**src/rtl/load_hazard_ctrl.sv**
```systemverilog
// Load-use hazard controller between ID and EX: bubbles/stalls behind a load, waits out a busy
// data memory, then pulses per-source WB-forward selects. Optional stall counter: LOAD_HAZARD_PERF_EN.
module load_hazard_ctrl #(
    parameter int REG_AW   = 5,
    parameter int NUM_SRC  = 2,
    parameter int MAX_WAIT = 15,
    parameter int WAIT_W   = 4,
    parameter int CNT_W    = 16
) (
    input  logic                      CLK,
    input  logic                      RESET,
    input  logic                      FLUSH,
    input  logic                      EX_LOAD,
    input  logic [REG_AW-1:0]         EX_RD,
    input  logic [NUM_SRC*REG_AW-1:0] ID_RS,
    input  logic [NUM_SRC-1:0]        ID_RS_USE,
    input  logic                      MEM_BUSY,
    output logic [NUM_SRC-1:0]        FRWD_WB,
    output logic                      BUBBLE,
    output logic                      STALL,
`ifdef LOAD_HAZARD_PERF_EN
    output logic [CNT_W-1:0]          STALL_CNT,
`endif
    output logic                      TIMEOUT
);

    typedef enum logic [1:0] {
        IDLE = 2'd0,
        BUBL = 2'd1,
        WAIT = 2'd2,
        FWD  = 2'd3
    } state_t;

    localparam logic [WAIT_W-1:0] MAX_W = WAIT_W'(MAX_WAIT);

    state_t              state_q, state_d;
    logic [NUM_SRC-1:0]  mask_q, mask_d;
    logic [WAIT_W-1:0]   cnt_q, cnt_d;
    logic [NUM_SRC-1:0]  frwd_q, frwd_d;
    logic                bubble_q, bubble_d;
    logic                stall_q, stall_d;
    logic                timeout_q, timeout_d;
    logic [NUM_SRC-1:0]  match;
    logic                haz;

    always_comb begin
        match = '0;
        for (int i = 0; i < NUM_SRC; i++) begin
            match[i] = (ID_RS[i*REG_AW +: REG_AW] == EX_RD) & ID_RS_USE[i];
        end
        haz = EX_LOAD & (EX_RD != '0) & (|match);
    end

    always_comb begin
        state_d   = state_q;
        mask_d    = mask_q;
        cnt_d     = cnt_q;
        frwd_d    = '0;
        bubble_d  = 1'b0;
        stall_d   = 1'b0;
        timeout_d = timeout_q;
        if (FLUSH) begin
            // Flush beats any hazard or memory wait; the timeout flag is deliberately kept.
            state_d = IDLE;
            mask_d  = '0;
            cnt_d   = '0;
        end else begin
            case (state_q)
                IDLE, FWD: begin
                    if (haz) begin
                        state_d  = BUBL;
                        bubble_d = 1'b1;
                        stall_d  = 1'b1;
                        mask_d   = match;
                    end else begin
                        state_d = IDLE;
                    end
                end
                BUBL: begin
                    if (MEM_BUSY) begin
                        state_d  = WAIT;
                        bubble_d = 1'b1;
                        stall_d  = 1'b1;
                        cnt_d    = WAIT_W'(1);
                        if (cnt_d == MAX_W) timeout_d = 1'b1;
                    end else begin
                        state_d = FWD;
                        frwd_d  = mask_q;
                    end
                end
                WAIT: begin
                    if (MEM_BUSY) begin
                        bubble_d = 1'b1;
                        stall_d  = 1'b1;
                        cnt_d    = (cnt_q == MAX_W) ? cnt_q : cnt_q + WAIT_W'(1);
                        if (cnt_d == MAX_W) timeout_d = 1'b1;
                    end else begin
                        state_d = FWD;
                        frwd_d  = mask_q;
                        cnt_d   = '0;
                    end
                end
                default: state_d = IDLE;
            endcase
        end
    end

`ifdef LOAD_HAZARD_PERF_EN
    logic [CNT_W-1:0] stall_cnt_q, stall_cnt_d;

    // Counts cycles the registered STALL was high; saturates, survives flushes.
    always_comb begin
        stall_cnt_d = stall_cnt_q;
        if (stall_q && (stall_cnt_q != '1)) stall_cnt_d = stall_cnt_q + CNT_W'(1);
    end

    always_ff @(posedge CLK or negedge RESET) begin
        if (!RESET) stall_cnt_q <= '0;
        else        stall_cnt_q <= stall_cnt_d;
    end

    assign STALL_CNT = stall_cnt_q;
`endif

    always_ff @(posedge CLK or negedge RESET) begin
        if (!RESET) begin
            state_q   <= IDLE;
            mask_q    <= '0;
            cnt_q     <= '0;
            frwd_q    <= '0;
            bubble_q  <= 1'b0;
            stall_q   <= 1'b0;
            timeout_q <= 1'b0;
        end else begin
            state_q   <= state_d;
            mask_q    <= mask_d;
            cnt_q     <= cnt_d;
            frwd_q    <= frwd_d;
            bubble_q  <= bubble_d;
            stall_q   <= stall_d;
            timeout_q <= timeout_d;
        end
    end

    assign FRWD_WB = frwd_q;
    assign BUBBLE  = bubble_q;
    assign STALL   = stall_q;
    assign TIMEOUT = timeout_q;

endmodule

```
**config.mk**
```make
export PLATFORM = ihp-sg13g2
export DESIGN_NAME = load_hazard_ctrl
export DESIGN_NICKNAME = d
export VERILOG_FILES = /design/src/rtl/load_hazard_ctrl.sv
export SDC_FILE = /design/constraint.sdc
export NUM_CORES = 1
export LEC_CHECK = 0
export BUFFER_PORTS_ARGS = -buffer_cell sg13g2_buf_2
export CAP_MARGIN = 20
export CORE_AREA = 18 18 81 84
export DETAILED_ROUTE_END_ITERATION = 6
export DIE_AREA = 0 0 99 102
export PLACE_DENSITY = 0.62
export REMOVE_ABC_BUFFERS = 1
export SLEW_MARGIN = 30
export SYNTH_ARGS = -nofsm -noshare
export SYNTH_HDL_FRONTEND = slang
export SYNTH_SLANG_ARGS = --single-unit
```
**constraint.sdc**
```tcl
create_clock -name CLK -period 0.9 [get_ports CLK]
set_clock_uncertainty 0.1 [all_clocks]
set_input_delay 0.045 -clock CLK [delete_from_list [all_inputs] [get_ports CLK]]
set_output_delay 0.045 -clock CLK [all_outputs]
set_load 0.01 [all_outputs]
```
==> results, run 1 <==
- The overall global routing resource usage is 0.0377.
- The CTS root buffer is buf_2.
- After synthesis the netlist holds a flip-flop and latch count of 12.
- The final reports fail on setup timing.
- The number of failing setup endpoints in the final timing report is 5.
- The clock reaches the later pin of the worst-skew pair after approximately 0.16 ns.
- The share of total power dissipated in combinational logic is 0.128.
- During I/O placement, the number of pins put on the boundary was 27.
- The worst setup path is captured at a flip-flop.
- The longest clock path from root to sink contains 2 buffers.
- The endpoint with the worst hold slack is state_q[0].
- The proportion of netlist area held by the largest area contributor is 0.477.
- Of the total power, registers draw 0.709.
- The worst setup path is of the reg2reg kind.
- The count of final max-slew check failures is 0.
- At the end of routability-driven placement, the weighted congestion stood at 0.572.
- The tap cell count is 0.
- The worst register-to-register path ends at mask_q[0].
- The top fanout value on the critical path is 3.
- Sorting the synthesized cells by area gives the leading types as dfrbpq_1 (48%), xor2_1 (9.4%), nand2_1 (4.1%), a21oi_1 (3.7%), nand2b_1 (3.7%).
- The cell at the slowest stage of the critical path is dfrbpq_2.
- In the layout the commonest cells are buf_2 (31), buf_1 (15), dfrbpq_1 (10).
- Subtracting the final worst setup slack from the clock period gives 0.938 ns.
- The post-route cell area is between 1500 and 2000 um2.
- The number of clock buffers inserted by TritonCTS is 3.
- The headroom to the max-slew limit is 0.927.
- The area enclosed by the die boundary is 10100 um2.
- For this design, the sink count on the clock tree is 12.
- Once placement finished, the instance area stood at 1550 um2.
- Of the total power, the share spent switching nets is 0.154.
- In this run the critical register-to-register path is launched from state_q[1].
- Entering global routing, the biggest net connects 9 pins.
- The worst hold path was traced through 3 stages.
- For this block, the initial DRC count from the detailed router was slightly above 50.
- The routed design uses around 53 um of Metal4 wire.
- The via density per instance is slightly above 5.
- At the worst endpoint, the arrival time is between 0.8 and 0.9 ns.
- The analysis attributes to net switching a power of 156 uW.
- The mapped netlist covers roughly 1200 um2.
- The antenna cell count is 0.
- The area growth from synthesis to layout is 38.7%.
- The clock tree from TritonCTS is done.
- After global routing the overflow that remains totals 0.
- In this run the register-to-register setup slack is -0.04 ns.
- The layout filler cell count is about 250.
- The cell count after synthesis is 73.
- The estimated wirelength of the detail-placed design is roughly 2100 um.
- The total iterations of the first detailed-routing run is 4.
- The flow ran to the end, but the final reports show violations.
- The overall die width is slightly below 100 um.
- The average wire per cell in the routed design is 20.6 um.
- At the pin with the least slew margin, the transition time is between 0.15 and 0.2 ns.
- For this run, the number of Yosys warnings is 1.
- The total power of the final layout is slightly above 1 mW.
- In this run the number of H-tree levels came out at 1.
- The count of final hold-check violations is 0.
- The max capacitance violation total is 0.
- Dividing the synthesized area by the synthesized cell count gives approximately 17 um2.
- The area inside the core boundary is ~4000 um2.
- The via count of the first global-routing pass is about 680.
- The initial antenna violation count is 0.
- Traced cell by cell, the critical path runs through nand2b_1 > and3_2 > nand4_1 > nand2_1 > a21oi_1.
- The library cell used most frequently in the layout, excluding fill and tap cells, is buf_2.
- The die extent in y is between 100 and 150 um.
- Setup repair after global routing could not meet its margin everywhere.
- After layout, the worst setup slack is -0.0384 ns.
- The biggest cell delay along the critical path is ~0.21 ns.
- The number of cell instances on the worst register-to-register path is 5.
- Of the synthesized area, sequential elements account for 0.477.
- The clock network power share is 0.163.
- The clock transition at the registers of the reported paths is about 0.06 ns.
- The Metal3 wirelength from detailed routing is approximately 1300 um.
- Wires add up to about 2500 um.
- For this run, design rule violations remaining after detail routing come to 0.
- The beginning of the worst hold path is FLUSH.
- The remaining number of nets flagged by the antenna check after routing is 0.
- The max-fanout violation count is 0.
- dfrbpq_1 takes more of the synthesized area than any other cell.
- The upper clock frequency limit is about 1.1 GHz.
- The share of post-route cells with drive strength above 1 is 0.333.
- The net count of the finished layout is 147.
- After detailed routing, the wire length on Metal2 is 1170 um.
- The count of unique library cells instantiated by Yosys is 22.
- The required time at the worst-slack endpoint is about 0.85 ns.
- The wire length of the first global-routing pass is 4140 um.
- The leakage power total is roughly 150 nW.
- In the finished design, the share of the clock period the worst path needs comes to 1.04.
- The internal power contribution is roughly 860 uW.
- The worst setup path is launched from a flip-flop.
- The site row count is 17.
- Dividing total power by cell area gives a power density of 593 nW/um2.
- For this block, the via count after detailed routing is around 640.
- Once layout is complete, the utilization of the core stands at 0.427.
- The count of buffers inserted at the top-level ports is 26.
- The peak ir drop on the vdd network is 3.90 mV.
- The effective utilization at floorplan is 0.308.
- The min-delay analysis places its worst path in the category in2reg.
[power by group through the flow]
stage / combinational (mW) / sequential, mW / clock (mW)
after CTS: 0.121 / 0.718 / 0.173
after global routing: 0.142 / 0.717 / 0.197
after global placement: 0.110 / 0.732 / 0
after floorplan: 0.0486 / 0.732 / 0
after detailed placement: 0.112 / 0.732 / 0
final: 0.130 / 0.719 / 0.165
[cell families after synthesis]
| group | synth area share |
|---|---|
| compound gates | 0.115 |
| xor+xnor | 0.118 |
| buf+inv | 0.0235 |
| flops | 0.477 |
| simple gates | 0.268 |
[synth_stat cells, drive strengths merged]
master and count:
xor2 8, buf 1, nand4 2, a21o 1
a22oi 3, nand2b 7, and3 1, nand2 7
nand3 3, dfrbpq 12, o21ai 4, or3 1
xnor2 2, nand3b 1, a21oi 6, inv 4
nor4 3, and2 4, nor2b 3
[metrics by stage]
| step | TNS (ns) | cells | hold WS (ns) | worst slack, ns |
|---|---|---|---|---|
| finish | -0.0769 | 123 | 0.0378 | -0.0384 |
| global route | -0.710 | 123 | 0.0461 | -0.121 |
| CTS | -0.167 | 118 | -0.00298 | -0.0512 |
| detailed placement | -0.218 | 110 | 0.118 | -0.0749 |
| global placement | -0.147 | 110 | 0.120 | -0.0619 |
| floorplan | 0 | 72 | -0.00228 | 0.00142 |
[state kept, by name, summed over array words and instances (netlist names)]
register and flops:
FRWD_WB 2, state_q 2, cnt_q 4, mask_q 2
TIMEOUT 1, STALL 1
[routing by layer]
| metal | track usage | up-vias | part of all wire |
|---|---|---|---|
| Metal1 | - | 359 | - |
| Metal2 | 0.0809 | 266 | 0.46 |
| Metal3 | 0.0702 | 10 | 0.52 |
| Metal4 | 0 | 0 | 0.021 |
| Metal5 | 0 | - | 0 |
[worst max-delay path by stage]
stage	from	endpoint	depth (start not counted)
floorplan	state_q[0]	mask_q[0]	5
global placement	state_q[1]	mask_q[0]	5
detailed placement	state_q[0]	mask_q[0]	5
CTS	state_q[0]	mask_q[0]	5
global route	state_q[1]	mask_q[0]	5
finish	state_q[1]	mask_q[0]	5
[final cells by class]
cell class              instances  area, um2  share of cell area
clock buffers                   3       27.2              0.0159
multi-input cells              56        626               0.366
inverters                       4       21.8              0.0127
repair buffers                 48        445               0.260
flip-flops and latches         12        591               0.346
[what timing repair did]
item,CTS,global route
hold buffers,3,2
pin swaps,8,3
endpoints found under the hold margin,8,3
setup buffers,2,3
setup endpoints to repair,6,11
gates resized for setup,1,5
[critical path: cells and delay by family, from the launching register on]
family             cells  cell delay (ns)
DFF                    1             0.21
AOI/OAI and AO/OA      1             0.06
and+or+nand+nor        4             0.46
Note: power is estimated with default switching activity, not from simulation.
==> inputs of run 2 (changes only) <==
==> constraint.sdc (replaced) <==
create_clock -name CLK -period 0.9 [get_ports CLK]
set_clock_uncertainty 0.1 [all_clocks]
set_input_delay 0.18 -clock CLK [delete_from_list [all_inputs] [get_ports CLK]]
set_output_delay 0.18 -clock CLK [all_outputs]
set_load 0.01 [all_outputs]
==> results, run 2 (same netlist as run 1, synthesis figures left out) <==
- The flow ran to the end, but the final reports show violations.
- The final reports fail on setup timing.
- The DRC violation total after the first TritonRoute iteration is 30.
- The most congested layer reported by global routing is Metal2.
- The routability-driven placement congestion ratio is between 0.5 and 0.6.
- The number of clock buffers added by TritonCTS is 3.
- For this run, design rule violations remaining after detail routing come to 0.
- Measured along the y axis, the die boundary spans 102 um.
- The Metal4 global-route usage is 0.00141.
- The count of final hold-check violations is 0.
- The most common cell after layout, fill and taps aside is buf_2.
- Across all register-to-register paths, the minimum setup slack is -0.05 ns.
- The tree is rooted in a buf_2.
- In the finished design, the share of the clock period the worst path needs comes to 1.05.
- The headroom to the max-slew limit is 0.921.
- Of the total power, registers draw 0.704.
- The register with the most flip-flops in the layout has 4 of them.
- The register bank with the most flops is cnt_q.
- The layout filler cell count is about 270.
- The deepest clock path buffer count is 2.
- The count of buffers added on input and output ports is 26.
- The area inside the core boundary is 4010 um2.
- In the final timing run, aggregate negative setup slack is -0.214 ns.
- The leakage power total is roughly 150 nW.
- In the layout the commonest cells are buf_2 (30), buf_1 (23), dfrbpq_1 (10).
- The completed layout was analyzed and its total power is between 1 and 1.5 mW.
- Wires add up to ~2600 um.
- Entering global routing, the biggest net connects 8 pins.
- The clock transition at the registers of the reported paths is roughly 0.060 ns.
- The later pin in the worst-skew pair is clocked with a latency of 0.17 ns.
- The setup path with the least slack is of type reg2reg.
- Before antenna repair, the detailed router went through 4 iterations.
- The initial antenna violation count is 0.
- The upper clock frequency limit is 1.05 GHz.
- The tightest hold path in the finished design has a slack of ~0.12 ns.
- The fraction of power spent switching nets is 0.164.
- Of the cells placed in the final design, the portion with a size suffix greater than 1 is 0.333.
- The biggest cell delay along the critical path is 0.20 ns.
- The path type of the worst min-delay path is in2reg.
- The max-fanout violation count is 0.
- The average wire per cell in the routed design is approximately 21 um.
- Detailed placement finished with a half-perimeter wire length of 2170 um.
- The worst setup path is launched from a flip-flop.
- The site row count is 17.
- The instance count after placement with tap cells included is 118.
- For the pin with the worst max-slew slack, the measured transition is slightly below 0.2 ns.
- In the routed layout, each cell is associated on average with a via count of just over 5.
- The clock network power share is 0.171.
- The critical path's top delay family is simple AND/OR/NAND/NOR gates.
- The die is 99 um wide.
- In this run the critical register-to-register path is captured at mask_q[1].
- The post-detailed-placement cell area is about 1600 um2.
- The Metal3 track utilization from global routing is 0.0699.
- The via total after detailed routing is approximately 660.
- The clock period minus final worst setup slack is approximately 0.95 ns.
- In the global route stage, Metal2 resource usage came out at 0.0856.
- The area enclosed by the die boundary is just over 10000 um2.
- The clock tree from TritonCTS is done.
- The remaining number of nets flagged by the antenna check after routing is 0.
- The endpoint with the worst hold slack is mask_q[1].
- Summed over all nets, the switching power comes to roughly 170 uW.
- In the final design database the tool counted 150 nets.
- Across every metal layer, demand over resource in global routing totals 0.0389.
- The count of final max-slew check failures is 0.
- The tap cell count is 0.
- The wire length of the first global-routing pass is between 4000 and 5000 um.
- Across the run, the number of max-cap violations was 0.
- The internal power contribution is ~850 uW.
- For this configuration, the core starts out at a cell density of 0.308.
- The beginning of the worst hold path is FLUSH.
- Timing analysis after detailed placement gives a worst setup slack of -0.178 ns.
- The worst flop-to-flop path startpoint is state_q[0].
- Setup repair after global routing could not meet its margin everywhere.
- The antenna cell count is 0.
- The hold-fix buffer count after cts is 0.
- For this design, the sink count on the clock tree is 12.
- The worst-case IR drop observed on VDD is approximately 4.5 mV.
- The critical path capture point type is a flip-flop.
- The part of the total power dissipated in combinational logic is 0.124.
- The via count of the first global-routing pass is about 750.
- Relative to the synthesized area, the layout overhead comes to 38.2%.
- The signal on the critical path passes through buf_1 > nand2b_1 > and3_2 > nand4_1 > nand2_1 > a21oi_1.
- The post-route cell area is between 1500 and 2000 um2.
- The top fanout value on the critical path is 3.
- STA puts the critical path data required time at approximately 0.86 ns.
- The slowest stage of the critical path belongs to the cell dfrbpq_2.
- The power per standard cell area is 598 nW/um2.
- Measured on the finished design, the core utilization comes to 0.425.
- The top-level I/O count is 27.
- The number of cell instances on the worst register-to-register path is 6.
- The count of non-filler cells in the finished layout is 126.
- The number of buffers and inverters on the critical path is 1.
- At the worst endpoint, the arrival time is approximately 0.9 ns.
- The hold path depth is 3.
- The total congestion overflow after global routing is 0.
- The number of failing setup endpoints in the final timing report is 9.
- The final critical-path setup slack is -0.0484 ns.
- In this run the number of H-tree levels came out at 1.
run 2: cell count changes in the layout (fill, tap and decap cells not counted), sizes merged:
cell | previous run | this run
buf | 46 | 54
dlygate4sd3 | 5 | 0
run 2: worst max path at each step:
stage                     from         end  depth (start not counted)
floorplan             EX_RD[1]  state_q[0]                          5
global placement      EX_RD[1]       STALL                          6
detailed placement    EX_RD[1]       STALL                          6
CTS                 state_q[0]  state_q[0]                          6
global route        state_q[0]   mask_q[1]                          6
finish              state_q[0]   mask_q[1]                          6
run 2: power groups by stage:
stage | combinational (mW) | clock [mW] | sequential (mW)
after detailed placement | 0.122 | 0 | 0.732
after global placement | 0.119 | 0 | 0.732
after floorplan | 0.0486 | 0 | 0.732
after CTS | 0.124 | 0.176 | 0.718
final | 0.127 | 0.175 | 0.719
after global routing | 0.139 | 0.195 | 0.717
run 2: area by class of cell:
cell class / instances / area, um2 / area share
multi-input combinational: 56 / 630 / 0.369
sequential: 12 / 591 / 0.347
timing repair buffer: 51 / 435 / 0.255
clock buffer: 3 / 27.2 / 0.0160
inverter: 4 / 21.8 / 0.0128
run 2: timing repair:
item                       in CTS  in global routing
cloned                          0                  0
setup endpoints to repair      10                 11
pin swaps                      10                  9
setup buffers                   2                  3
resized for setup               3                  3
run 2: metal layers:
metal / routed length [um] / up-vias
Metal1: - / 368
Metal2: 1230 / 281
Metal3: 1350 / 6
Metal4: 19 / 0
Metal5: 0 / -
run 2: worst register-to-register path, stage delays in order, from the launching register on:
cell      delay, ns
dfrbpq_2       0.20
buf_1          0.06
nand2b_1       0.05
and3_2         0.16
nand4_1        0.14
nand2_1        0.07
a21oi_1        0.05
==> inputs of run 3 (changes only) <==
Settings changed: RECOVER_POWER set to 100.
==> results, run 3 (same netlist as run 1, synthesis figures left out) <==
- The floorplan has 17 rows.
- The buffer and inverter count on the worst path is 1.
- In this run the remaining antenna-violating nets after routing total 0.
- Leaving out fill and tap cells, the most frequent cell in the layout is buf_1.
- The wire length of the first global-routing pass is 4410 um.
- The clock transition at the registers of the reported paths is 0.06 ns.
- The sequential fraction of design power is 0.707.
- The count of final max-slew check failures came to 0.
- The initial antenna violation count is 0.
- The number of H-tree levels is 1.
- The routed design uses approximately 1400 um of Metal3 wire.
- The routability-driven placement congestion ratio is around 0.59.
- The worst path arrival time is 0.90 ns.
- In this run the deepest clock path goes through 2 buffers.
- Summed over all nets, the half-perimeter wirelength after detailed placement is around 2200 um.
- The topmost layer with routed signal wires is Metal4.
- For this run, design rule violations remaining after detail routing come to 0.
- Measured against its own limit, the worst slew margin works out to 0.919.
- The flip-flop count of the largest register, all copies and words added is 4.
- The floorplan step defined a die boundary enclosing 10100 um2.
- The count of buffers inserted at the top-level ports is 26.
- The tightest min-delay check is of the in2reg type.
- The critical path capture point type is a flip-flop.
- The final layout contains routed wiring with a total length of 2590 um.
- The total overflow left after global routing is 0.
- The top fanout value on the critical path is 3.
- The flow inserted 0 tap cells.
- Subtracting the final worst setup slack from the clock period gives 0.948 ns.
- For this run, the share of the core covered by cells in the final layout is 0.419.
- The region available for standard cell placement spans ~4000 um2.
- The via count of the first global-routing pass is ~750.
- The worst setup path is launched from a flip-flop.
- The share of total power dissipated in the clock network is 0.173.
- The analysis attributes to net switching a power of between 150 and 200 uW.
- Dividing the final minimum period by the clock period gives 1.05.
- The total negative slack for setup checks is -0.210 ns.
- In this run the static leakage power is roughly 150 nW.
- The wire length the detailed router placed on Metal2 is 1190 um.
- From synthesis to final layout, the design area changed by 36.0%.
- The required time at the worst-slack endpoint is between 0.8 and 0.9 ns.
- Of the cells placed in the final design, the portion with a size suffix greater than 1 is 0.278.
- The top-level I/O count is 27.
- The internal power of the cells totals around 850 uW.
- In the global route stage, overall resource usage came out at 0.0389.
- The critical path goes through buf_1 > nand2b_1 > and3_2 > nand4_1 > nand2_1 > a21oi_1.
- The hold-fix buffer count after cts is 0.
- Counting tap cells, the placed design contains a total of about 120 instances.
- The number of failing setup endpoints in the final timing report is 9.
- Setup repair after global routing could not meet its margin everywhere.
- The number of antenna diodes in the final layout is 0.
- The CTS root buffer is buf_2.
- Of the total power, the share spent switching nets is 0.165.
- The kind of cell with the highest combined delay along the critical path is simple AND/OR/NAND/NOR gates.
- The share of total power dissipated in combinational logic is 0.121.
- The count of final hold-check violations is 0.
- The net count of the finished layout is 150.
- The largest single stage delay on the critical path is 0.20 ns.
- The later pin in the worst-skew pair is clocked with a latency of 0.17 ns.
- Dividing the detail-routed wire length by the instance count gives approximately 21 um.
- At the pin with the least slew margin, the transition time is around 0.20 ns.
- The number of clock buffers inserted by TritonCTS is 3.
- The overall die width is 99 um.
- For this configuration, the core starts out at a cell density of 0.308.
- The final reports fail on setup timing.
- The first detailed-routing pass ran for 4 iterations.
- The DRC violation total after the first TritonRoute iteration is 29.
- For this run, the top clock speed supported by timing is between 1 and 1.5 GHz.
- The clock tree from TritonCTS is done.
- The flow ran to the end, but the final reports show violations.
- The count of non-filler cells in the finished layout is 126.
- The type of the worst setup path is reg2reg.
- The max-fanout violation count is 0.
- The worst-case setup slack after placement is -0.178 ns.
- Power spread over the standard cell area amounts to 605 nW/um2.
- The clock sink count is 12.
- The cell at the slowest stage of the critical path is dfrbpq_2.
- The register with the most flip-flops in the final layout is cnt_q.
- The largest net degree at the start of global routing is 8.
- The floorplan step set the die height to roughly 100 um.
- Leaving out fill and tap cells, the most frequent cells in the layout are buf_1 (30), buf_2 (24), dfrbpq_1 (10).
- The worst-case IR drop observed on VDD is ~4.5 mV.
- The total power of the final layout is ~1 mW.
- Once routing completed, OpenROAD measured the worst setup slack at -0.0478 ns.
- The max capacitance violation total is 0.
- The detailed router placed approximately 660 vias in this run.
- Wire segments on Metal4 add up to between 40 and 50 um in the final route.
- The via density per instance is between 5 and 6.
-- run 3: power by group through the flow --
stage                     logic [mW]  clock network, mW  registers (mW)
after floorplan               0.0486                  0           0.732
after global placement         0.119                  0           0.732
after detailed placement       0.122                  0           0.732
after CTS                      0.124              0.176           0.718
after global routing           0.134              0.195           0.717
final                          0.122              0.175           0.718
-- run 3: cell type report --
cell class / instances / area [um2]
Fill cell: 273 / 2330
Multi-Input combinational cell: 56 / 630
Sequential cell: 12 / 591
Timing Repair Buffer: 51 / 408
Clock buffer: 3 / 27.2
Inverter: 4 / 21.8
-- run 3: path summary, 6_finish.rpt --
kind	start	endpoint	slack, ns	cells after the start
max in group asynchronous	RESET	FRWD_WB[0]	0.23	2
worst min-delay path	FLUSH	mask_q[1]	0.12	3
worst max-delay path	state_q[0]	mask_q[1]	-0.05	6
worst min register to register	mask_q[1]	FRWD_WB[1]	0.19	1
min in group asynchronous	RESET	state_q[1]	0.20	1
worst max register to register	state_q[0]	mask_q[1]	-0.05	6
-- run 3: timing repair --
action | CTS | global route
hold endpoints to repair | 0 | 0
gates resized for setup | 3 | 3
setup buffers | 2 | 3
endpoints found under the setup margin | 10 | 11
pin swaps | 10 | 9
-- run 3: routing by layer --
layer,up-vias,track usage
Metal4,0,0.00141
Metal3,9,0.0699
Metal2,282,0.0856
Metal1,368,-
Metal5,-,0
-- run 3: worst reg2reg max path, delay by kind of cell (launching register included) --
kind	cells	stage delay (ns)
AND/OR/NAND/NOR	4	0.42
buffers and inverters	1	0.06
AO/OA/AOI/OAI	1	0.05
flip-flops	1	0.20
-- run 3: stage by stage --
stage	hold slack, ns	instance area [um2]
2_1_floorplan	0.133	1230
3_3_place_gp	0.170	1630
3_5_place_dp	0.172	1630
4_1_cts	0.125	1670
5_1_grt	0.131	1680
6_report	0.124	1680
